<file path="config.mk">
export PLATFORM = asap7
export DESIGN_NAME = taylor_series_cos_flat
export DESIGN_NICKNAME = d
export VERILOG_FILES = /design/src/rtl/taylor_series_cos_pkg.sv /design/src/rtl/taylor_series_cos_if.sv /design/src/rtl/taylor_series_cos_mul_shift.sv /design/src/rtl/taylor_series_cos.sv /design/src/flat_wrapper.sv
export SDC_FILE = /design/constraint.sdc
export NUM_CORES = 2
export LEC_CHECK = 0
export BUFFER_PORTS_ARGS = -buffer_cell BUFx2_ASAP7_75t_R
export CORE_ASPECT_RATIO = 1.2
export CORE_MARGIN = 1
export CORE_UTILIZATION = 27
export CORNER = TC
export CTS_BUF_LIST = BUFx4_ASAP7_75t_R BUFx8_ASAP7_75t_R BUFx16f_ASAP7_75t_R
export DETAILED_ROUTE_END_ITERATION = 8
export SETUP_SLACK_MARGIN = 5.0
export SYNTH_ARGS = -nofsm -noshare
export SYNTH_HDL_FRONTEND = slang
export SYNTH_SLANG_ARGS = --single-unit
</file>
<file path="constraint.sdc">
# times in ps, capacitances in fF
create_clock -name clock -period 1810 [get_ports clock]
set_input_delay 90.5 -clock clock [delete_from_list [all_inputs] [get_ports clock]]
set_output_delay 90.5 -clock clock [all_outputs]
set_load 1 [all_outputs]
</file>
<file path="src/rtl/taylor_series_cos_pkg.sv">
// rtl/taylor_series_cos_pkg.sv - shared types and Q-format constants for the cosine engine
//
// Purpose: FSM state type, I/O and internal fixed-point widths, and the
//          Maclaurin coefficients of cos(x) in signed Q(IW-IFRAC).IFRAC.
// Ports:   none (package).

package taylor_series_pkg;

  localparam int W     = 12;  // I/O width, Q2.10
  localparam int FRAC  = 10;  // I/O fractional bits
  localparam int IW    = 24;  // internal signed width
  localparam int IFRAC = 20;  // internal fractional bits

  localparam int ONE_Q2_10 = 1024;

  typedef enum logic [1:0] {
    ST_IDLE,
    ST_SQUARE,
    ST_HORNER,
    ST_DONE
  } state_t;

  // Coefficients of x^(2n), scaled by 2^IFRAC and rounded to nearest.
  localparam logic signed [IW-1:0] C0 =  24'sd1048576;  //  1
  localparam logic signed [IW-1:0] C2 = -24'sd524288;   // -1/2
  localparam logic signed [IW-1:0] C4 =  24'sd43691;    //  1/24
  localparam logic signed [IW-1:0] C6 = -24'sd1456;     // -1/720
  localparam logic signed [IW-1:0] C8 =  24'sd26;       //  1/40320

  // Horner coefficient for each step after the C8 seed.
  function automatic logic signed [IW-1:0] horner_coef(input logic [1:0] step);
    case (step)
      2'd0:    return C6;
      2'd1:    return C4;
      2'd2:    return C2;
      default: return C0;
    endcase
  endfunction

endpackage

</file>
<file path="src/rtl/taylor_series_cos_if.sv">
// rtl/taylor_series_cos_if.sv - start/ready request bus between controller and cosine engine
//
// Purpose: groups the request/result signals of the cosine engine.
// Signals: start     - controller requests a computation
//          angle_in  - unsigned Q2.10 angle in radians
//          ready_out - engine holds a valid result
//          cos_out   - unsigned Q2.10 cosine result
// Modports: master (controller side), slave (engine side).

interface taylor_series_cos_if #(
  parameter int W = 12
) ();

  logic         start;
  logic [W-1:0] angle_in;
  logic         ready_out;
  logic [W-1:0] cos_out;

  modport master (
    output start,
    output angle_in,
    input  ready_out,
    input  cos_out
  );

  modport slave (
    input  start,
    input  angle_in,
    output ready_out,
    output cos_out
  );

endinterface

</file>
<file path="src/rtl/taylor_series_cos_mul_shift.sv">
// rtl/taylor_series_cos_mul_shift.sv - signed fixed-point multiply with rescale
//
// Purpose: p = (a * b) >>> IFRAC, truncated to IW bits (floor rounding).
// Ports:   a_i, b_i - signed IW-bit operands in Q.IFRAC
//          p_o      - signed IW-bit product in Q.IFRAC

module fxp_mul_shift #(
  parameter int IW    = 24,
  parameter int IFRAC = 20
) (
  input  logic signed [IW-1:0] a_i,
  input  logic signed [IW-1:0] b_i,
  output logic signed [IW-1:0] p_o
);

  logic signed [2*IW-1:0] prod;
  logic                   unused_bits;

  assign prod = (2*IW)'(a_i) * (2*IW)'(b_i);

  // Taking the slice above IFRAC is the arithmetic shift plus truncation;
  // overflow beyond IW bits wraps, which only happens for out-of-range angles.
  assign p_o = prod[IFRAC +: IW];

  assign unused_bits = ^{prod[2*IW-1:IFRAC+IW], prod[IFRAC-1:0]};

endmodule

</file>
<file path="src/rtl/taylor_series_cos.sv">
// rtl/taylor_series_cos.sv - iterative 8th-order Maclaurin cosine engine
//
// Purpose: cos(x) for an unsigned Q2.10 angle using one shared multiplier:
//          x^2 in SQUARE, then four Horner steps acc = Ck + x^2*acc.
//          Result is ready five edges after the edge that sampled start.
// Ports:   clock - rising-edge system clock
//          reset - asynchronous active-high reset
//          bus   - request bus (slave): start, angle_in, ready_out, cos_out

module taylor_series_cos
  import taylor_series_pkg::*;
(
  input  logic                clock,
  input  logic                reset,
  taylor_series_cos_if.slave  bus
);

  localparam int RSH = IFRAC - FRAC;  // internal -> I/O scaling shift

  state_t               state_q;
  logic [1:0]           step_q;
  logic signed [IW-1:0] x_q;
  logic signed [IW-1:0] x2_q;
  logic signed [IW-1:0] acc_q;
  logic [W-1:0]         cos_q;
  logic                 ready_q;

  logic signed [IW-1:0] mul_a;
  logic signed [IW-1:0] mul_b;
  logic signed [IW-1:0] mul_p;
  logic signed [IW-1:0] acc_d;
  logic signed [IW:0]   rnd_sum;
  logic signed [IW:0]   rnd_val;
  logic [W-1:0]         cos_d;

  // SQUARE uses x*x; HORNER uses x^2*acc.
  always_comb begin
    mul_a = x2_q;
    mul_b = acc_q;
    if (state_q == ST_SQUARE) begin
      mul_a = x_q;
      mul_b = x_q;
    end
  end

  fxp_mul_shift #(
    .IW    (IW),
    .IFRAC (IFRAC)
  ) u_mul (
    .a_i (mul_a),
    .b_i (mul_b),
    .p_o (mul_p)
  );

  // Next accumulator and its rounded, saturated I/O-format image. cos_d is
  // only captured on the last Horner step.
  always_comb begin
    acc_d   = horner_coef(step_q) + mul_p;
    rnd_sum = {acc_d[IW-1], acc_d} + (IW+1)'(1 << (RSH - 1));
    rnd_val = rnd_sum >>> RSH;
    if (rnd_val < 0) begin
      cos_d = '0;
    end else if (rnd_val > (IW+1)'(ONE_Q2_10)) begin
      cos_d = W'(ONE_Q2_10);
    end else begin
      cos_d = rnd_val[W-1:0];
    end
  end

  always_ff @(posedge clock or posedge reset) begin
    if (reset) begin
      state_q <= ST_IDLE;
      step_q  <= '0;
      x_q     <= '0;
      x2_q    <= '0;
      acc_q   <= '0;
      cos_q   <= '0;
      ready_q <= 1'b0;
    end else begin
      case (state_q)
        ST_IDLE, ST_DONE: begin
          if (bus.start) begin
            // Zero-extend Q2.10 into the signed Q.IFRAC datapath.
            x_q     <= {{(IW-W-RSH){1'b0}}, bus.angle_in, {RSH{1'b0}}};
            ready_q <= 1'b0;
            state_q <= ST_SQUARE;
          end
        end
        ST_SQUARE: begin
          x2_q    <= mul_p;
          acc_q   <= C8;
          step_q  <= '0;
          state_q <= ST_HORNER;
        end
        ST_HORNER: begin
          acc_q  <= acc_d;
          step_q <= step_q + 2'd1;
          if (step_q == 2'd3) begin
            cos_q   <= cos_d;
            ready_q <= 1'b1;
            state_q <= ST_DONE;
          end
        end
        default: state_q <= ST_IDLE;
      endcase
    end
  end

  assign bus.cos_out   = cos_q;
  assign bus.ready_out = ready_q;

endmodule

</file>
<file path="src/flat_wrapper.sv">
// flat-port wrapper written by rule: the top's interface ports become plain ports
module taylor_series_cos_flat import taylor_series_pkg::*;
  (clock, reset, bus_start, bus_angle_in, bus_ready_out, bus_cos_out);
  taylor_series_cos_if #(.W(W)) bus_i ();
  input  logic clock;
  input  logic reset;
  input wire logic [$bits(bus_i.start)-1:0] bus_start;
  input wire logic [$bits(bus_i.angle_in)-1:0] bus_angle_in;
  output wire logic [$bits(bus_i.ready_out)-1:0] bus_ready_out;
  output wire logic [$bits(bus_i.cos_out)-1:0] bus_cos_out;
  assign bus_i.start = bus_start;
  assign bus_i.angle_in = bus_angle_in;
  assign bus_ready_out = bus_i.ready_out;
  assign bus_cos_out = bus_i.cos_out;
  taylor_series_cos u_core (.clock(clock), .reset(reset), .bus(bus_i));
endmodule
</file>
==> impl_metrics.tcl <==
set metrics [dict create \
    status "complete, no violations" \
    synth_seq_cells 77 \
    ios 28 \
    synth_area_leaders "FAx1 (29%), NOR2x1 (11%), INVx1 (11%)" \
    hold_viol_final 0 \
    grt_pass1_vias 24700 \
    fin_skew_ps 4.05 \
    chipHeight_um 42.6 \
    ctsResizeCount 0 \
    m3_length_um 4910 \
    rows 150 \
    critical_path.max_fanout 56 \
    dp_hpwl_um 7510 \
    critPathSlowestCell "FAx1" \
    setup_viol 0 \
    yosysSeqAreaShare_pct 7.87 \
    post_drt_wl_per_cell_um 2.42 \
    die_w_um 35.8 \
    m2Wirelength_um 3100 \
    dieArea_um2 1530 \
    tns_ps 0 \
    cts_max_level 3 \
    async_flop_share_pct 100 \
    dp_cells 3710 \
    grt_max_degree 60 \
    slowest_delay_ps 118 \
    seqCellArea_um2 29.2 \
    core-area_um2 1370 \
    stdcell_area_um2 380 \
    relSlewSlack_pct 28.2 \
    cts_buffers 9 \
    synth_largest_area_cell "FAx1" \
    drc_errors 0 \
    via_per_inst 6.85 \
    slew_violations 0 \
    clk_pin_slew_ps 17 \
    drv_cap 0 \
    placed_cell_area_um2 378 \
    portBuffers 27 \
    holdWs_ps 56.3 \
    synth_area_per_cell_um2 0.110 \
    stdcell_count 3726 \
    root_buffer "BUFx8" \
    initial_core_util_pct 27.1 \
    drt_iter0_drc 616 \
    vias 25500 \
    clock_sinks 77 \
    num_antenna_cells 0 \
    ys_warn_count 1 \
    post-cts-setup-buffers 0 \
    route.m4.wl_um 819 \
    top_layer "M7" \
    required_ps 1849 \
    netlist_instances 3360 \
    clkLatencyLatePin_ps 57 \
    cts_tree "done" \
    synth.distinct_cells 45 \
    worstSetupPathType "register to register" \
    gp_congestion 0.612 \
    rrSetupSlack_ps 140 \
    min_period_over_period_pct 92.3 \
    grt_pass1_wl_um 13900 \
    drive_gt1_share_pct 25.2 \
    multiInputGateArea_um2 289 \
    fmax_ghz 0.599 \
    hold_buffers 0 \
    grt_usage_pct 7.28 \
    first_pass_iters 6 \
    cp-start-kind "register" \
    grt_setup_unrepaired "false" \
    hp-class "input port to register" \
    wl_um 9030 \
    n_fill_cell 6379 \
    worstPathArrival_ps 1709 \
    synth_top_flop_cell "DFFASRHQNx1" \
    critPathCaptureType "register" \
    synth_top_area_share_pct 28.6 \
    final_antenna_net_count 0 \
    nets 3880 \
    worst_slew_pin_slew_ps 230 \
    finalCriticalPeriod_ps 1670 \
    syn_area_um2 371 \
    grt_overflow 0 \
    syn2layout_area_growth_pct 2.52 \
    clk_path_buf_depth 2 \
]
## critical path, delay by kind of cell (launching register included)
kind / cells / cell delay (ps)
AO/OA/AOI/OAI: 9 / 297
XOR/XNOR: 3 / 159
flip-flops: 1 / 103
AND/OR/NAND/NOR: 9 / 395
buffers and inverters: 10 / 256
adder cells (fa/ha/maj): 7 / 384
## worst paths after layout
kind,startpoint,endpoint,cells after the start
setup / recovery,u_core.state_q[0],u_core.bus.cos_out[1],38
hold / removal,bus_angle_in[6],u_core.x_q[16],2
setup reg to reg,u_core.state_q[0],u_core.bus.cos_out[1],38
hold reg to reg,u_core.bus.cos_out[10],u_core.bus.cos_out[10],1
max in group asynchronous,reset,u_core.x2_q[20],3
min in group asynchronous,reset,u_core.x2_q[7],2
## stage by stage
stage | util (%) | setup slack (ps)
2_1_floorplan | - | 319
6_report | 27.8 | 140
5_1_grt | 27.8 | 77.7
3_5_place_dp | 27.6 | 172
4_1_cts | 27.8 | 170
3_3_place_gp | 27.6 | 175
## layout by cell type (no fill, tap or decap), types with 5 or more instances in the layout
cell type and count:
OAI22x1 5, NOR3x1 6, TIEHIx1 77, BUFx3 39
AND2x2 196, AO32x2 9, AO211x2 9, FAx1 520
XNOR2x2 170, AND3x1 48, OA21x2 72, NOR2x1 457
AO21x1 108, AND5x1 8, AOI22x1 6, AND4x1 16
AO221x1 5, OAI21x1 21, DFFASRHQNx1 77, AOI211x1 14
OA211x2 17, OA31x2 5, BUFx8 11, OR2x2 97
AOI21x1 44, NAND2x1 108, OR3x1 34, OR4x1 16
XOR2x2 108, BUFx2 27, AO22x1 8, NAND3x1 10
INVx1 896, MAJx2 69, OR5x1 7, AO32x1 10
## cell type report
type | count | area share [%]
tap | 376 | 2.89
clock buffer | 11 | 0.506
sequential | 77 | 7.68
inverter | 898 | 10.3
clock inverter | 5 | 0.107
multi-input combinational | 2216 | 76.2
tie | 77 | 0.886
timing repair buffer | 66 | 1.42
## cells in the mapped netlist, types with 4 or more instances
library cell / n
AO221x1: 5
BUFx3: 4
XNOR2x2: 170
DFFASRHQNx1: 77
BUFx2: 158
INVx1: 897
AO211x2: 9
AND5x1: 8
AO21x1: 108
OA31x2: 5
AOI21x1: 44
OR3x1: 34
OA211x2: 17
OR5x1: 7
AO22x1: 8
OA21x2: 72
XOR2x2: 108
MAJx2: 69
NAND2x1: 108
NOR2x1: 457
OAI21x1: 21
AO32x2: 9
NOR3x1: 6
AND4x1: 16
OR2x2: 97
FAx1: 520
OAI22x1: 5
AOI22x1: 6
BUFx6f: 4
OR4x1: 16
AO32x1: 10
AOI211x1: 14
AND3x1: 48
NAND3x1: 10
AND2x2: 196
## registers in the layout (all words and copies together) (netlist names)
signal,count
u_core.acc_q,24
u_core.x2_q,24
u_core.bus.cos_out,12
u_core.x_q,12
u_core.state_q,2
u_core.step_q,2
u_core.bus.ready_out,1
## cell families (layout without fill, tap and decap cells)
| kind of cell | Yosys count | count (layout) | synth area share [%] |
|---|---|---|---|
| XOR/XNOR | 279 | 279 | 12.1 |
| other | 1 | 77 | 0.0118 |
| AND/OR/NAND/NOR | 1004 | 1004 | 24.3 |
| flip-flops | 77 | 77 | 7.87 |
| adder cells (fa/ha/maj) | 589 | 589 | 31.1 |
| buffers and inverters | 1066 | 980 | 14.0 |
| AO/OA/AOI/OAI | 344 | 344 | 10.7 |
## routing by layer
layer	track usage, %	vias up
M6	0	4
M5	1.12	6
M2	16.4	15400
M1	-	8618
M3	16.4	1426
M4	1.10	108
M7	0.0797	-
Power is left out: the tool's default activity adds up to more than one toggle a clock period on the data nets, which glitch-free logic cannot reach.
